--- config.mk ---
export PLATFORM = ihp-sg13g2
export DESIGN_NAME = sig_ctrl_flat
export DESIGN_NICKNAME = d
export VERILOG_FILES = /design/src/rtl/sig_ctrl_if.sv /design/src/rtl/sig_ctrl.sv /design/src/flat_wrapper.sv
export SDC_FILE = /design/constraint.sdc
export NUM_CORES = 1
export LEC_CHECK = 0
export BUFFER_PORTS_ARGS = -buffer_cell sg13g2_buf_2
export CORE_MARGIN = 20
export CORE_UTILIZATION = 45
export DETAILED_ROUTE_END_ITERATION = 6
export PLACE_DENSITY = 0.61
export SLEW_MARGIN = 20
export SYNTH_ARGS = -nofsm -noshare
export SYNTH_HDL_FRONTEND = slang
export SYNTH_SLANG_ARGS = --single-unit
--- constraint.sdc ---
create_clock -name clk -period 3.9 [get_ports clk]
set_clock_uncertainty 0.1 [all_clocks]
set_input_delay 0.195 -clock clk [delete_from_list [all_inputs] [get_ports clk]]
set_output_delay 0.195 -clock clk [all_outputs]
set_load 0.01 [all_outputs]
--- src/rtl/sig_ctrl_if.sv ---
// Push-button panel to signal-generator control bus.
// The master side drives the raw keys; the slave side (sig_ctrl) drives the settings.
interface sig_ctrl_if;
  logic       key_sel;
  logic       key_inc;
  logic       key_ok;
  logic [1:0] cnt_sig;
  logic [1:0] cnt_amp;
  logic [1:0] cnt_fre;
  logic [1:0] cnt_phase;
  logic       confirm;
  logic [1:0] field_sel;

  modport master (
    output key_sel, key_inc, key_ok,
    input  cnt_sig, cnt_amp, cnt_fre, cnt_phase, confirm, field_sel
  );

  modport slave (
    input  key_sel, key_inc, key_ok,
    output cnt_sig, cnt_amp, cnt_fre, cnt_phase, confirm, field_sel
  );
endinterface

--- src/rtl/sig_ctrl.sv ---
// Three-key edit/run controller for a signal generator: synchronise, debounce, edit fields.
// Optional auto-repeat on key_inc is built only when SIG_CTRL_KEY_REPEAT_EN is defined.
module sig_ctrl #(
  parameter int unsigned DEB_CYCLES = 1000000,
  parameter int unsigned REPEAT_DLY = 25000000,
  parameter int unsigned REPEAT_PER = 5000000
) (
  input  logic     clk,
  input  logic     rst,
  sig_ctrl_if.slave bus
);

  localparam int unsigned NK    = 3;
  localparam int unsigned K_SEL = 0;
  localparam int unsigned K_INC = 1;
  localparam int unsigned K_OK  = 2;

  localparam logic [23:0] DEB_LAST = 24'(DEB_CYCLES - 1);

  if (DEB_CYCLES < 2 || DEB_CYCLES > 32'h00FF_FFFF || REPEAT_DLY < 1 || REPEAT_PER < 1)
  begin : g_bad_param
    $error("sig_ctrl: parameter out of legal range");
  end

  typedef enum logic {
    EDIT = 1'b0,
    RUN  = 1'b1
  } state_t;

  logic [NK-1:0] key_raw;
  logic [NK-1:0] sync1;
  logic [NK-1:0] sync2;
  logic [NK-1:0] deb;
  logic [NK-1:0] deb_d;
  logic [NK-1:0] armed;
  logic [NK-1:0] press;
  logic [23:0]   deb_cnt [NK];
  logic [1:0]    vld;

  logic ev_ok;
  logic ev_sel;
  logic ev_inc;

  state_t         state;
  state_t         state_nxt;
  logic [1:0]     field_q;
  logic [1:0]     field_nxt;
  logic [3:0][1:0] cnt_q;
  logic [3:0][1:0] cnt_nxt;
  logic           confirm_q;

  assign key_raw = {bus.key_ok, bus.key_inc, bus.key_sel};

  always_ff @(posedge clk or posedge rst) begin
    if (rst) begin
      sync1 <= '1;
      sync2 <= '1;
      vld   <= '0;
    end else begin
      sync1 <= key_raw;
      sync2 <= sync1;
      vld   <= {vld[0], 1'b1};
    end
  end

  // A key is armed only once a genuine released sample has reached sync2 after
  // reset, so a button held across reset cannot fire until pressed again.
  always_ff @(posedge clk or posedge rst) begin
    if (rst) begin
      deb   <= '1;
      deb_d <= '1;
      armed <= '0;
      press <= '0;
      for (int unsigned k = 0; k < NK; k++) begin
        deb_cnt[k] <= '0;
      end
    end else begin
      for (int unsigned k = 0; k < NK; k++) begin
        deb_d[k] <= deb[k];
        press[k] <= armed[k] & deb_d[k] & ~deb[k];
        if (vld[1] && sync2[k]) begin
          armed[k] <= 1'b1;
        end
        if (sync2[k] == deb[k]) begin
          deb_cnt[k] <= '0;
        end else if (deb_cnt[k] == DEB_LAST) begin
          deb[k]     <= sync2[k];
          deb_cnt[k] <= '0;
        end else begin
          deb_cnt[k] <= deb_cnt[k] + 24'd1;
        end
      end
    end
  end

  assign ev_ok  = press[K_OK];
  assign ev_sel = press[K_SEL];

`ifdef SIG_CTRL_KEY_REPEAT_EN
  localparam int unsigned RMAX = (REPEAT_DLY > REPEAT_PER) ? REPEAT_DLY : REPEAT_PER;
  localparam int unsigned RW   = (RMAX < 2) ? 1 : $clog2(RMAX);
  localparam logic [RW-1:0] DLY_LAST = RW'(REPEAT_DLY - 1);
  localparam logic [RW-1:0] PER_LAST = RW'(REPEAT_PER - 1);

  logic [RW-1:0] rep_cnt;
  logic          rep_first;
  logic          rep_pulse;

  // First repeat after REPEAT_DLY held cycles, then one every REPEAT_PER.
  always_ff @(posedge clk or posedge rst) begin
    if (rst) begin
      rep_cnt   <= '0;
      rep_first <= 1'b0;
      rep_pulse <= 1'b0;
    end else if (ev_ok || deb[K_INC] || !armed[K_INC] || state != EDIT) begin
      rep_cnt   <= '0;
      rep_first <= 1'b0;
      rep_pulse <= 1'b0;
    end else begin
      rep_pulse <= 1'b0;
      if (!rep_first && rep_cnt == DLY_LAST) begin
        rep_pulse <= 1'b1;
        rep_first <= 1'b1;
        rep_cnt   <= '0;
      end else if (rep_first && rep_cnt == PER_LAST) begin
        rep_pulse <= 1'b1;
        rep_cnt   <= '0;
      end else begin
        rep_cnt <= rep_cnt + 1'b1;
      end
    end
  end

  assign ev_inc = press[K_INC] | rep_pulse;
`else
  assign ev_inc = press[K_INC];
`endif

  always_ff @(posedge clk or posedge rst) begin
    if (rst) begin
      state     <= EDIT;
      field_q   <= '0;
      cnt_q     <= {2'd0, 2'd0, 2'd1, 2'd0};
      confirm_q <= 1'b0;
    end else begin
      state     <= state_nxt;
      field_q   <= field_nxt;
      cnt_q     <= cnt_nxt;
      confirm_q <= (state_nxt == RUN);
    end
  end

  // Priority ok > sel > inc; in RUN only ok acts.
  always_comb begin
    state_nxt = state;
    field_nxt = field_q;
    cnt_nxt   = cnt_q;
    case (state)
      EDIT: begin
        if (ev_ok) begin
          state_nxt = RUN;
        end else if (ev_sel) begin
          field_nxt = field_q + 2'd1;
        end else if (ev_inc) begin
          cnt_nxt[field_q] = cnt_q[field_q] + 2'd1;
        end
      end
      RUN: begin
        if (ev_ok) begin
          state_nxt = EDIT;
        end
      end
      default: state_nxt = EDIT;
    endcase
  end

  assign bus.cnt_sig   = cnt_q[0];
  assign bus.cnt_amp   = cnt_q[1];
  assign bus.cnt_fre   = cnt_q[2];
  assign bus.cnt_phase = cnt_q[3];
  assign bus.confirm   = confirm_q;
  assign bus.field_sel = field_q;

endmodule

--- src/flat_wrapper.sv ---
// flat-port wrapper written by rule: the top's interface ports become plain ports
module sig_ctrl_flat 
#(
  parameter int unsigned DEB_CYCLES = 1000000,
  parameter int unsigned REPEAT_DLY = 25000000,
  parameter int unsigned REPEAT_PER = 5000000
)
  (clk, rst, bus_key_sel, bus_key_inc, bus_key_ok, bus_cnt_sig, bus_cnt_amp, bus_cnt_fre, bus_cnt_phase, bus_confirm, bus_field_sel);
  sig_ctrl_if bus_i ();
  input  logic clk;
  input  logic rst;
  input wire logic [$bits(bus_i.key_sel)-1:0] bus_key_sel;
  input wire logic [$bits(bus_i.key_inc)-1:0] bus_key_inc;
  input wire logic [$bits(bus_i.key_ok)-1:0] bus_key_ok;
  output wire logic [$bits(bus_i.cnt_sig)-1:0] bus_cnt_sig;
  output wire logic [$bits(bus_i.cnt_amp)-1:0] bus_cnt_amp;
  output wire logic [$bits(bus_i.cnt_fre)-1:0] bus_cnt_fre;
  output wire logic [$bits(bus_i.cnt_phase)-1:0] bus_cnt_phase;
  output wire logic [$bits(bus_i.confirm)-1:0] bus_confirm;
  output wire logic [$bits(bus_i.field_sel)-1:0] bus_field_sel;
  assign bus_i.key_sel = bus_key_sel;
  assign bus_i.key_inc = bus_key_inc;
  assign bus_i.key_ok = bus_key_ok;
  assign bus_cnt_sig = bus_i.cnt_sig;
  assign bus_cnt_amp = bus_i.cnt_amp;
  assign bus_cnt_fre = bus_i.cnt_fre;
  assign bus_cnt_phase = bus_i.cnt_phase;
  assign bus_confirm = bus_i.confirm;
  assign bus_field_sel = bus_i.field_sel;
  sig_ctrl #(.DEB_CYCLES(DEB_CYCLES), .REPEAT_DLY(REPEAT_DLY), .REPEAT_PER(REPEAT_PER)) u_core (.clk(clk), .rst(rst), .bus(bus_i));
endmodule
# --- After elaboration in Yosys (flattened, before gate mapping) ---
# Index checks and enable logic that the tools add are counted.
op_classes:
  add_sub_neg: 5
  order_cmp: 2
  n_eq_ne: 6
  mux: 14
  bitwise_logic: 15
  n_reduce_logical: 9
op_table:
  columns: ["operator", "n"]
  rows:
  - ["2-to-1 mux 24 bit", 6]
  - ["adder 24 x 1 -> 24 bit, second input constant", 3]
  - ["equality test 24 x 20 -> 1 bit, second input constant", 3]
  - ["inverter 1 bit", 9]
  - ["bitwise mux 8 bit", 1]
  - ["AND 1 bit", 6]
  - ["AND reduction 2 bit", 3]
  - ["adder 2 x 1 -> 2 bit, second input constant", 2]
  - ["binary-select mux 2 bit (select 2 bit)", 1]
  - ["demux 2 bit (select 2 bit)", 1]
  - ["logical AND 1 bit", 4]
  - ["2-to-1 mux 2 bit", 2]
  - ["AND reduction 4 bit", 1]
  - ["equality test 1 bit", 3]
  - ["< comparator 2 x 3 -> 1 bit, second input constant", 1]
  - ["AND reduction 3 bit", 1]
  - ["greater-or-equal comparator 2 x 1 -> 1 bit, second input constant", 1]
  - ["2-to-1 mux 1 bit", 2]
  - ["one-hot mux 1 bit (2 select lines)", 1]
word_totals:
  register_bits: 103
  input_bits: 5
  wordCells: 71

# --- Logic depth before layout (Yosys ltp) ---
# Gate-level depths: netlist of the first run.
logic_depth:
  word_depth: 5
  depth_mapped: 7

# --- Least setup slack after synthesis of the first run ---
# No wires, ideal clock.
synth_timing:
  kind: "reg-to-reg"
  from: "reg u_core.deb_cnt[48] (netlist name)"
  to: "reg u_core.deb[0]"
  setup_ns: 0.122
  t_arrival_ns: 1.104
  slack_ns: 2.574
  stages_incl_launch_ff: 7
  path_buffers: 2
  period_less_slack_ns: 1.326
  path_cell_list: "dfrbpq_1 -> buf_8 -> and4_1 -> buf_8 -> nand3_1 -> nor4_2 -> mux2_1"
synth_via:
  elab_chain_len: 2
synth_lines:
  columns: ["item", "line", "rtl"]
  rows:
  - ["from (decl)", "sig_ctrl.sv:37", "logic [23:0] deb_cnt [NK];"]
  - ["from (signal, indexed assignment)", "sig_ctrl.sv:90", "deb_cnt[k] <= deb_cnt[k] + 24'd1;"]
  - ["equality test 24 x 20 -> 1 bit", "sig_ctrl.sv:86", "end else if (deb_cnt[k] == DEB_LAST) begin"]
  - ["AND reduction 2 bit (no line)", null, null]
  - ["to (signal, indexed assignment)", "sig_ctrl.sv:87", "deb[k] <= sync2[k];"]
  - ["to (decl)", "sig_ctrl.sv:33", "logic [NK-1:0] deb;"]
# No other way between the ends.
# A chain may end at the register's enable or synchronous reset.

# --- Worst setup path in the final report of the first run ---
layout_timing:
  from: "reg u_core.deb_cnt[25] (netlist name)"
  to: "reg u_core.deb_cnt[43] (netlist name)"
layout_via:
  elab_chain_len: 3
  word_cells_on_any_way: 4
  classes_between: "1 x add/sub; 1 x eq/ne; 2 x mux"
layout_lines:
  columns: ["item", "line", "rtl"]
  rows:
  - ["adder 24 x 1 -> 24 bit or equality test 24 x 20 -> 1 bit (tied branches)", "sig_ctrl.sv:90, sig_ctrl.sv:86", null]
  - ["2-to-1 mux 24 bit *", "sig_ctrl.sv:86", null]
  - ["2-to-1 mux 24 bit *", "sig_ctrl.sv:84", "if (sync2[k] == deb[k]) begin"]
# Mark *: on every way between the ends. The rest lies on a longest branch, timed or not.

==> impl_metrics.csv, run 1 <==
group,metric,value,unit
setup_path,r2r_end,"u_core.deb_cnt[43]$_DFF_PP0_",
floorplanning,rows,37,
floorplanning,io_pins,16,
synthesis,yosys_warnings,1,
synthesis,ys_ff_latch,103,
synthesis,ys_top_cells_by_area,"dfrbpq_1 55%, nor2_1 3.8%, xor2_1 3.8%",
final_layout,n_antenna_cell,0,
min_path,hp-start,"u_core.vld[0]$_DFF_PP0_",
synthesis,syn_avg_cell_area,18.4,um2
drt,drt-vias-per-instance,6.56,
power_and_ir_drop,power.leakage,679,nW
setup_path,cpMaxStageDelayCell,"nand4_1",
drt,ant_nets,0,
floorplanning,start_util,0.461,
final_layout,area_delta_synth_final,8.91,%
final_layout,fin_nets,531,
timing,worst_slack,2.30,ns
synthesis,yosysTopAreaCell,"dfrbpq_1",
synthesis,synthCells,499,
clock_tree,cts_tree,"built",
status,violations,"fanout limit",
drt,route.detailed.wl_per_inst,23.6,um
global_route,first_global_vias,3557,
setup_path,worst-endpoint-required,3.94,ns
floorplanning,tap_cells,0,
setup_path,arrival,1.64,ns
timing,fmax,626,MHz
synthesis,synthesis.nets,504,
setup_path,rr_worst_depth,5,
setup_path,r2r-start,"u_core.deb_cnt[25]$_DFF_PP0_",
timing,rsz0062_at_grt,"no",
synthesis,synth_top_area_frac,0.549,
power_and_ir_drop,powerDensity,240,mW/mm2
setup_path,cp.buffers_inverters,1,
global_route,grt_pass1_wl,20900,um
setup_path,end_kind,"register",
final_layout,final_area,0.0100,mm2
global_route,track_usage,0.0524,
drt,post-route-drc-count,0,
timing,slew_violations,0,
floorplanning,die_area,0.0334,mm2
timing,setup_violations,0,
power_and_ir_drop,peakVddDrop,0.0161,V
clock_tree,cts_setup_buffers,0,
final_layout,drive_gt1_frac,0.0675,
status,outcome,"finished with violations",
setup_path,critPathLaunchType,"register",
clock_tree,cts_sinks,103,
placed_design,dpl-instance-area,0.00916,mm2
global_route,antenna_found_initial,0,
setup_path,startpoint,"u_core.deb_cnt[25]$_DFF_PP0_",
clock_tree,clockRootBuffer,"buf_8",
global_route,grt.overflow.total,0,
clock_tree,ctsResizeCount,0,
timing,hold_viol,0,
timing,period_minus_slack,1.60,ns
drt,num_vias,3498,
setup_path,max_stage_delay,0.32,ns
setup_path,crit_family,"simple AND/OR/NAND/NOR gates",
timing,worstMarginPinSlew,0.442,ns
placed_design,place.gp.congestion,0.479,
clock_tree,htreeDepth,4,
placed_design,dp_slack,2.32,ns
placed_design,port_buffers,15,
timing,drv_fanout,1,
setup_path,criticalPathCategory,"reg2reg",
timing,max_slew_margin,0.824,
global_route,grt_max_degree,17,
job,drv_cap,0,
final_layout,fin_util,0.502,
timing,min_period_over_period,0.409,
drt,wl,12600,um
setup_path,path_cells,"nand4_1 > or4_1 > buf_1 > or3_1 > a221oi_1",
min_path,holdPathStages,0,
drt,first_iter_violations,173,
min_path,hold_class,"reg2reg",
clock_tree,clk_latency,0.29,ns
setup_path,r2r_slack,2.30,ns
timing,fin_setup_tns,0,ns
setup_path,crit_path_max_fanout,8,
synthesis,yosysUniqueCellTypes,31,
synthesis,ys_dominant_reg_cell,"dfrbpq_1",
floorplanning,core-area,0.0199,mm2
clock_tree,cts_buffer_depth,2,
clock_tree,cts_made_buffers,17,
synthesis,netlist_area,0.00919,mm2
floorplanning,die_h,183,um
synthesis,ys_seq_area_frac,0.549,
floorplanning,die_w,183,um
min_path,holdPathEnd,"u_core.vld[1]$_DFF_PP0_",
clock_tree,clk_pin_slew,0.03,ns
placed_design,dp_hpwl,9020,um
drt,firstDrtPassIters,4,
## cell families (layout without fill, tap and decap cells)
family,Yosys count,in the layout,share of synthesized area
AOI/OAI and AO/OA,62,62,0.0652
other,1,1,0.000790
xor gates and xnor gates,47,47,0.0742
buffers and inverters,65,99,0.0559
muxes,11,11,0.0261
DFF,103,103,0.549
and+or+nand+nor,210,210,0.229
## synthesized netlist by cell type, types with 3 or more instances
master / count
nand3b_1: 4
and4_1: 8
nor2_1: 48
dfrbpq_1: 103
a221oi_1: 4
nor4_2: 4
buf_1: 24
nand3_1: 21
nor4_1: 11
and2_1: 8
or4_1: 6
buf_8: 4
xnor2_1: 23
xor2_1: 24
inv_1: 28
a21oi_1: 24
or3_1: 20
o21ai_1: 30
buf_2: 7
nand2_1: 20
nand2b_1: 3
nor2b_1: 4
a21o_1: 4
nand4_1: 29
and3_1: 9
nor3_1: 14
mux2_1: 9
## per-layer routing
| layer | vias to the layer above | routed length, um | GRT usage |
|---|---|---|---|
| Metal5 | - | 0 | 0 |
| Metal4 | 0 | 97 | 0 |
| Metal3 | 23 | 5600 | 0.0854 |
| Metal1 | 1879 | - | - |
| Metal2 | 1596 | 6880 | 0.129 |
## layout by cell type, fill, tap and decap left out, drive strengths merged, types with 15 or more instances in the layout
cell and n:
a21oi 24, buf 59, dfrbpq 103, inv 37, nand2 20, nand3 21, nand4 29, nor2 48
nor4 15, o21ai 30, or3 20, xnor2 23, xor2 24
## worst max-delay path by stage
stage	to	slack, ns	depth (start not counted)
floorplan	u_core.armed[0]$_DFFE_PP0P_	1.63	1
global placement	u_core.bus.cnt_sig[0]$_DFFE_PP0P_	2.36	6
detailed placement	u_core.deb_cnt[43]$_DFF_PP0_	2.32	5
CTS	u_core.deb_cnt[43]$_DFF_PP0_	2.32	5
global route	u_core.deb_cnt[43]$_DFF_PP0_	2.17	5
finish	u_core.deb_cnt[43]$_DFF_PP0_	2.30	5
## layout make-up
class	count	area [um2]
clock buffers	17	749
clock inverters	9	49.0
fillers	1085	9930
inverters	28	152
multi-input cells	330	3620
flip-flops and latches	103	5050
tie cells	1	7.26
repair buffers	45	381
## state kept, by name, indices dropped and copies added, names as in the netlist, 3 cells and up
register,count
u_core.deb_d,3
u_core.deb,3
u_core.press,3
u_core.sync2,3
u_core.deb_cnt,72
u_core.armed,3
u_core.sync1,3
## where the power goes
group / switching, W / total, W / internal (W)
logic: 0.0000250 / 0.0000366 / 0.0000115
registers: 0.00000726 / 0.00144 / 0.00143
clock network: 0.000305 / 0.000926 / 0.000620
total: 0.000337 / 0.00240 / 0.00207
## stage by stage
stage / hold WS, ns / cells / power, W
6_report: 0.0920 / 533 / 0.00240
5_1_grt: 0.0945 / 533 / 0.00246
4_1_cts: 0.0843 / 533 / 0.00242
3_5_place_dp: 0.0842 / 504 / 0.00149
3_3_place_gp: 0.0837 / 504 / 0.00149
2_1_floorplan: 0.0836 / 499 / 0.00148
## what timing repair did
action                                 4_1_cts  5_1_grt
endpoints found under the hold margin        3        0
setup endpoints to repair                    0        0
hold buffers                                 3        0
No activity file was read; power rests on OpenSTA's default activity.
==> inputs of run 2 (changes only) <==
--- a/config.mk
+++ b/config.mk
@@ -5,6 +5,7 @@
 export SDC_FILE = /design/constraint.sdc
 export NUM_CORES = 1
 export LEC_CHECK = 0
+export ABC_AREA = 1
 export BUFFER_PORTS_ARGS = -buffer_cell sg13g2_buf_2
 export CORE_MARGIN = 20
 export CORE_UTILIZATION = 45
==> constraint.sdc (replaced) <==
create_clock -name clk -period 1.6 [get_ports clk]
set_clock_uncertainty 0.1 [all_clocks]
set_input_delay 0.08 -clock clk [delete_from_list [all_inputs] [get_ports clk]]
set_output_delay 0.08 -clock clk [all_outputs]
set_load 0.01 [all_outputs]
==> impl_metrics.csv, run 2 <==
group,metric,value,unit
drt,num_vias,3643,
status,outcome,"finished with violations",
floorplanning,die_h,177,um
timing,rsz0062_at_grt,"yes",
global_route,first_global_vias,3760,
synthesis,ys_ff_latch,103,
power_and_ir_drop,peakVddDrop,0.00728,V
global_route,antenna_found_initial,0,
synthesis,netlist_area,0.00844,mm2
final_layout,fin_nets,655,
global_route,busiest_layer,"Metal2",
floorplanning,die_w,177,um
synthesis,synth-simple-area-share,0.289,
timing,fmax,595,MHz
synthesis,ys_top_cells_by_area,"dfrbpq_1 60%, nor2_1 7.7%, nor3_1 6.8%",
drt,wl,12500,um
placed_design,dp_slack,-0.0527,ns
synthesis,yosysTopAreaCell,"dfrbpq_1",
global_route,grt_max_degree,17,
final_layout,final_common_cell,"dfrbpq_1",
drt,ant_nets,0,
synthesis,yosysUniqueCellTypes,27,
synthesis,synthCells,516,
floorplanning,start_util,0.468,
clock_tree,clockRootBuffer,"buf_4",
clock_tree,cts_made_buffers,17,
timing,worstMarginPinSlew,0.337,ns
synthesis,synth_top_area_frac,0.598,
final_layout,fillers,986,
synthesis,yosys_warnings,1,
timing,period_minus_slack,1.68,ns
floorplanning,rows,35,
timing,worst_slack,-0.0810,ns
power_and_ir_drop,finalPower,0.00498,W
power_and_ir_drop,power.leakage,548,nW
setup_path,end_kind,"register",
clock_tree,clk_latency,0.34,ns
global_route,grtUsagemetal3,0.0880,
global_route,track_usage,0.0564,
timing,fin_setup_tns,-0.757,ns
drt,routedLengthmetal2,6810,um
synthesis,ys_seq_area_frac,0.598,
clock_tree,cts_tree,"built",
setup_path,worst-endpoint-required,1.72,ns
setup_path,arrival,1.80,ns
synthesis,ys_top_cells_by_count,"103 x dfrbpq_1, 90 x nor2_1, 83 x inv_1, 63 x nor3_1, 60 x nand2_1",
final_layout,largest_register_ffs,72,
synthesis,synth_comb_area_leader,"simple AND/OR/NAND/NOR gates",
final_layout,n_antenna_cell,0,
placed_design,port_buffers,15,
drt,route.detailed.wl_per_inst,19.0,um
placed_design,dp_hpwl,8610,um
timing,slew_violations,0,
synthesis,synthesis.nets,521,
setup_path,critPathLaunchType,"register",
drt,dr_wl_metal3,5470,um
drt,post-route-drc-count,0,
timing,min_period_over_period,1.05,
synthesis,muxShareOfSynthArea,0.0151,
floorplanning,die_area,0.0313,mm2
global_route,grt_pass1_wl,20900,um
clock_tree,cts_sinks,103,
setup_path,criticalPathCategory,"reg2reg",
final_layout,multi_input_area,0.00306,mm2
floorplanning,io_pins,16,
timing,max_slew_margin,0.866,
drt,firstDrtPassIters,4,
final_layout,area_delta_synth_final,18.9,%
synthesis,synth.most_common_cell,"dfrbpq_1",
timing,drv_fanout,1,
timing,hold_viol,0,
timing,hold-worst-slack,0.0971,ns
synthesis,synth-compound-area-share,0.0275,
global_route,grt.overflow.total,0,
status,violations,"fanout limit, setup timing",
drt,drt-vias-per-instance,5.54,
drt,wl_metal4,178,um
floorplanning,tap_cells,0,
global_route,globalRoutemetal4Util,0.000438,
clock_tree,cts_buffer_depth,2,
floorplanning,core-area,0.0180,mm2
power_and_ir_drop,powerDensity,496,mW/mm2
timing,setup_violations,17,
synthesis,ys_dominant_reg_cell,"dfrbpq_1",
final_layout,final_cell_mix,"100 x dfrbpq_1, 87 x inv_1, 84 x buf_1",
global_route,grtUsagemetal2,0.144,
setup_path,crit_path_max_fanout,7,
final_layout,drive_gt1_frac,0.178,
placed_design,place.gp.congestion,0.475,
final_layout,seqCellArea,0.00505,mm2
min_path,hold_class,"reg2reg",
clock_tree,htreeDepth,4,
synthesis,syn_avg_cell_area,16.4,um2
drt,first_iter_violations,142,
clock_tree,clk_pin_slew,0.04,ns
final_layout,top_register,"u_core.deb_cnt",
synthesis,yosys.area_share.xor_xnor,0.0103,
job,drv_cap,0,
==> run 2: cell count changes in the layout (fill, tap and decap cells not counted), moves of 20 or more <==
cell     delta
buf_1      +57
inv_1      +50
nor3_1     +37
nand2_1    +32
nor2_1     +31
o21ai_1    -22
xnor2_1    -22
or3_1      -20
==> run 2: power by group <==
part | internal, W | switching (W)
clock network | 0.000771 | 0.000610
registers | 0.00349 | 0.00000780
logic | 0.0000335 | 0.0000714
total | 0.00429 | 0.000689
==> run 2: timing repair <==
action                                 CTS  global route
endpoints found under the hold margin    7             0
gates resized for setup                  4            49
setup buffers                           48            16
setup endpoints to repair               12            35
hold buffers                             4             0
pin swaps                                6            27
==> run 2: worst paths after layout <==
| kind | startpoint | endpoint | slack (ns) | cells past startpoint |
|---|---|---|---|---|
| max in group asynchronous | rst | u_core.deb_cnt[53]$_DFF_PP0_ | 0.65 | 5 |
| min in group asynchronous | rst | u_core.deb_cnt[13]$_DFF_PP0_ | 0.38 | 4 |
| max reg2reg | u_core.deb_cnt[49]$_DFF_PP0_ | u_core.deb_cnt[71]$_DFF_PP0_ | -0.08 | 16 |
| min | u_core.vld[0]$_DFF_PP0_ | u_core.vld[1]$_DFF_PP0_ | 0.1 | 0 |
| max | u_core.deb_cnt[49]$_DFF_PP0_ | u_core.deb_cnt[71]$_DFF_PP0_ | -0.08 | 16 |
| min reg2reg | u_core.vld[0]$_DFF_PP0_ | u_core.vld[1]$_DFF_PP0_ | 0.1 | 0 |
==> run 2: logic make-up after synthesis <==
kind of cell           count (synthesis)
AO/OA/AOI/OAI                         25
buffers and inverters                 89
multiplexers                           7
XOR/XNOR                               6
AND/OR/NAND/NOR                      285
other                                  1
flip-flops                           103
==> run 2: metrics by stage <==
| stage | instance area (um2) | utilization | std cells |
|---|---|---|---|
| 6_report | 10000 | 0.556 | 657 |
| 5_1_grt | 10000 | 0.556 | 657 |
| 4_1_cts | 9790 | 0.543 | 653 |
| 3_5_place_dp | 8910 | 0.494 | 575 |
| 3_3_place_gp | 8910 | 0.494 | 575 |
| 2_1_floorplan | 8450 | - | 516 |
==> run 2: area by class of cell <==
cell class | instances | area share
clock buffer | 17 | 0.0391
clock inverter | 9 | 0.00488
inverter | 84 | 0.0467
multi-input combinational | 323 | 0.305
sequential | 103 | 0.503
tie | 1 | 0.000723
timing repair buffer | 120 | 0.100
==> run 2: routing by layer <==
layer | vias to the layer above | share of wire
Metal5 | - | 0
Metal4 | 0 | 0.014
Metal2 | 1587 | 0.55
Metal1 | 2015 | -
Metal3 | 41 | 0.44
==> run 2: worst max-delay path, cell delays in order, from the launching register on <==
cell,delay (ns)
dfrbpq_2,0.20
nand3_1,0.14
nor2b_2,0.08
buf_2,0.09
nand2_2,0.06
nor2b_2,0.06
nand2_2,0.06
nor3_2,0.09
nand2_2,0.07
nor2_2,0.07
nand2_2,0.06
nor3_2,0.10
buf_8,0.11
nand3_1,0.10
nand2_1,0.06
nand2_1,0.05
nor2_1,0.05
==> inputs of run 3 (changes only) <==
--- a/config.mk
+++ b/config.mk
@@ -6,7 +6,7 @@
 export NUM_CORES = 1
 export LEC_CHECK = 0
 export ABC_AREA = 1
-export BUFFER_PORTS_ARGS = -buffer_cell sg13g2_buf_2
+export BUFFER_PORTS_ARGS = -buffer_cell sg13g2_buf_4
 export CORE_MARGIN = 20
 export CORE_UTILIZATION = 45
 export DETAILED_ROUTE_END_ITERATION = 6
==> impl_metrics.csv, run 3 (synthesis results as in run 2) <==
group,metric,value,unit
clock_tree,cts_buffer_depth,2,
clock_tree,cts_made_buffers,17,
power_and_ir_drop,switchingPower,0.000704,W
final_layout,largest_register_ffs,72,
drt,num_vias,3576,
final_layout,final_area,0.00997,mm2
power_and_ir_drop,finalPower,0.00499,W
setup_path,critPathLaunchType,"register",
final_layout,final_cell_mix,"100 x dfrbpq_1, 89 x inv_1, 81 x nor2_1",
placed_design,port_buffers,15,
floorplanning,core-area,0.0180,mm2
drt,first_iter_violations,130,
timing,min_period_over_period,1.00,
timing,drv_fanout,1,
power_and_ir_drop,power_frac_comb,0.020,
setup_path,r2r-start,"u_core.deb_cnt[48]$_DFF_PP0_",
timing,rsz0062_at_grt,"yes",
timing,max_slew_margin,0.868,
floorplanning,rows,35,
clock_tree,cts_tree,"built",
floorplanning,die_h,177,um
floorplanning,io_pins,16,
timing,fin_setup_tns,-0.00456,ns
clock_tree,clk_latency,0.34,ns
global_route,grt.overflow.total,0,
timing,worstMarginPinSlew,0.332,ns
drt,wl,12400,um
min_path,hold_class,"in2async",
drt,route.detailed.wl_per_inst,19.3,um
global_route,track_usage,0.0550,
power_and_ir_drop,clock_power_share,0.280,
placed_design,dpl-instance-area,0.00895,mm2
clock_tree,clk_pin_slew,0.04,ns
status,violations,"fanout limit, setup timing",
clock_tree,htreeDepth,4,
job,drv_cap,0,
timing,setup_violations,1,
global_route,grt_max_degree,17,
drt,post-route-drc-count,0,
setup_path,end_kind,"register",
floorplanning,die_area,0.0313,mm2
setup_path,arrival,1.73,ns
setup_path,path_cells,"nand3_1 > nor2b_2 > nand2_2 > nor2b_2 > nand2_2 > nor3_2 > nand2_2 > nor2_2 > nand2_2 > nor3_2 > buf_1 > nand3_1 > buf_1 > nor2_1 > nor2_1",
global_route,grt_pass1_wl,20400,um
clock_tree,clockRootBuffer,"buf_4",
setup_path,worst-endpoint-required,1.72,ns
timing,fmax,623,MHz
drt,drt-vias-per-instance,5.57,
timing,hold-worst-slack,0.0337,ns
floorplanning,die_w,177,um
timing,worst_slack,-0.00456,ns
setup_path,cpMaxStageDelayCell,"dfrbpq_1",
timing,hold_viol,0,
setup_path,critPathMostFrequentCell,"nand2_2",
power_and_ir_drop,powerDensity,501,mW/mm2
final_layout,drive_gt1_frac,0.165,
floorplanning,tap_cells,0,
setup_path,max_stage_delay,0.18,ns
status,outcome,"finished with violations",
setup_path,r2r_end,"u_core.deb_cnt[71]$_DFF_PP0_",
final_layout,top_register,"u_core.deb_cnt",
power_and_ir_drop,p_sw_frac,0.141,
power_and_ir_drop,intPower,0.00429,W
setup_path,criticalPathCategory,"reg2reg",
final_layout,fin_nets,640,
timing,period_minus_slack,1.60,ns
global_route,antenna_found_initial,0,
clock_tree,cts_sinks,103,
drt,firstDrtPassIters,4,
final_layout,final_common_cell,"dfrbpq_1",
global_route,first_global_vias,3672,
power_and_ir_drop,peakVddDrop,0.00470,V
drt,ant_nets,0,
power_and_ir_drop,power.leakage,550,nW
setup_path,crit_path_max_fanout,2,
setup_path,r2r_slack,-0.005,ns
placed_design,dp_hpwl,8540,um
power_and_ir_drop,seqPwrFrac,0.700,
setup_path,startpoint,"u_core.deb_cnt[48]$_DFF_PP0_",
floorplanning,start_util,0.468,
setup_path,rr_worst_depth,15,
final_layout,n_antenna_cell,0,
final_layout,area_delta_synth_final,18.1,%
timing,slew_violations,0,
placed_design,place.gp.congestion,0.474,
run 3: critical path: cells and delay by family (launching register included):
| kind | cells | cell delay [ns] |
|---|---|---|
| and+or+nand+nor | 13 | 1.01 |
| buffers and inverters | 2 | 0.21 |
| DFF | 1 | 0.18 |
run 3: worst max path at each step:
stage	end	slack [ns]	cells after the start
final	u_core.deb_cnt[71]$_DFF_PP0_	-0.005	15
after global routing	u_core.deb_cnt[46]$_DFF_PP0_	-0.15	10
after CTS	u_core.deb_cnt[22]$_DFF_PP0_	-0.009	15
after detailed placement	u_core.deb_cnt[71]$_DFF_PP0_	-0.08	14
after global placement	u_core.deb_cnt[71]$_DFF_PP0_	-0.02	14
after floorplan	u_core.deb_cnt[71]$_DFF_PP0_	-0.0005	14
run 3: power by group through the flow:
stage               clock network [W]   logic, W  registers, W
global placement                    0  0.0000896       0.00353
finish                        0.00140   0.000102       0.00349
detailed placement                  0  0.0000922       0.00353
floorplan                           0  0.0000519       0.00353
CTS                           0.00144   0.000101       0.00349
global route                  0.00153   0.000114       0.00349
run 3: final cells by class:
class                      count  area [um2]
fill                         996        8070
tie                            1        7.26
sequential                   103        5050
clock inverter                 9        49.0
inverter                      84         464
timing repair buffer         105         962
multi-input combinational    323        3040
clock buffer                  17         392
run 3: through the flow:
step | utilization | setup slack [ns] | instances
floorplan | - | -0.000484 | 516
global placement | 0.496 | -0.0240 | 571
detailed placement | 0.496 | -0.0810 | 571
CTS | 0.539 | -0.00938 | 638
global route | 0.553 | -0.148 | 642
finish | 0.553 | -0.00456 | 642
run 3: routing by layer:
| layer | vias up | track usage | wire (um) |
|---|---|---|---|
| Metal1 | 1986 | - | - |
| Metal2 | 1543 | 0.137 | 6940 |
| Metal3 | 47 | 0.0871 | 5210 |
| Metal4 | 0 | 0.00161 | 209 |
| Metal5 | - | 0 | 0 |
run 3: repair_timing:
item,in CTS,in global routing
gates resized for setup,4,44
endpoints found under the setup margin,15,36
setup buffers,38,14
gates cloned,0,0
endpoints found under the hold margin,3,0
pin swaps,9,23
hold buffers,3,0
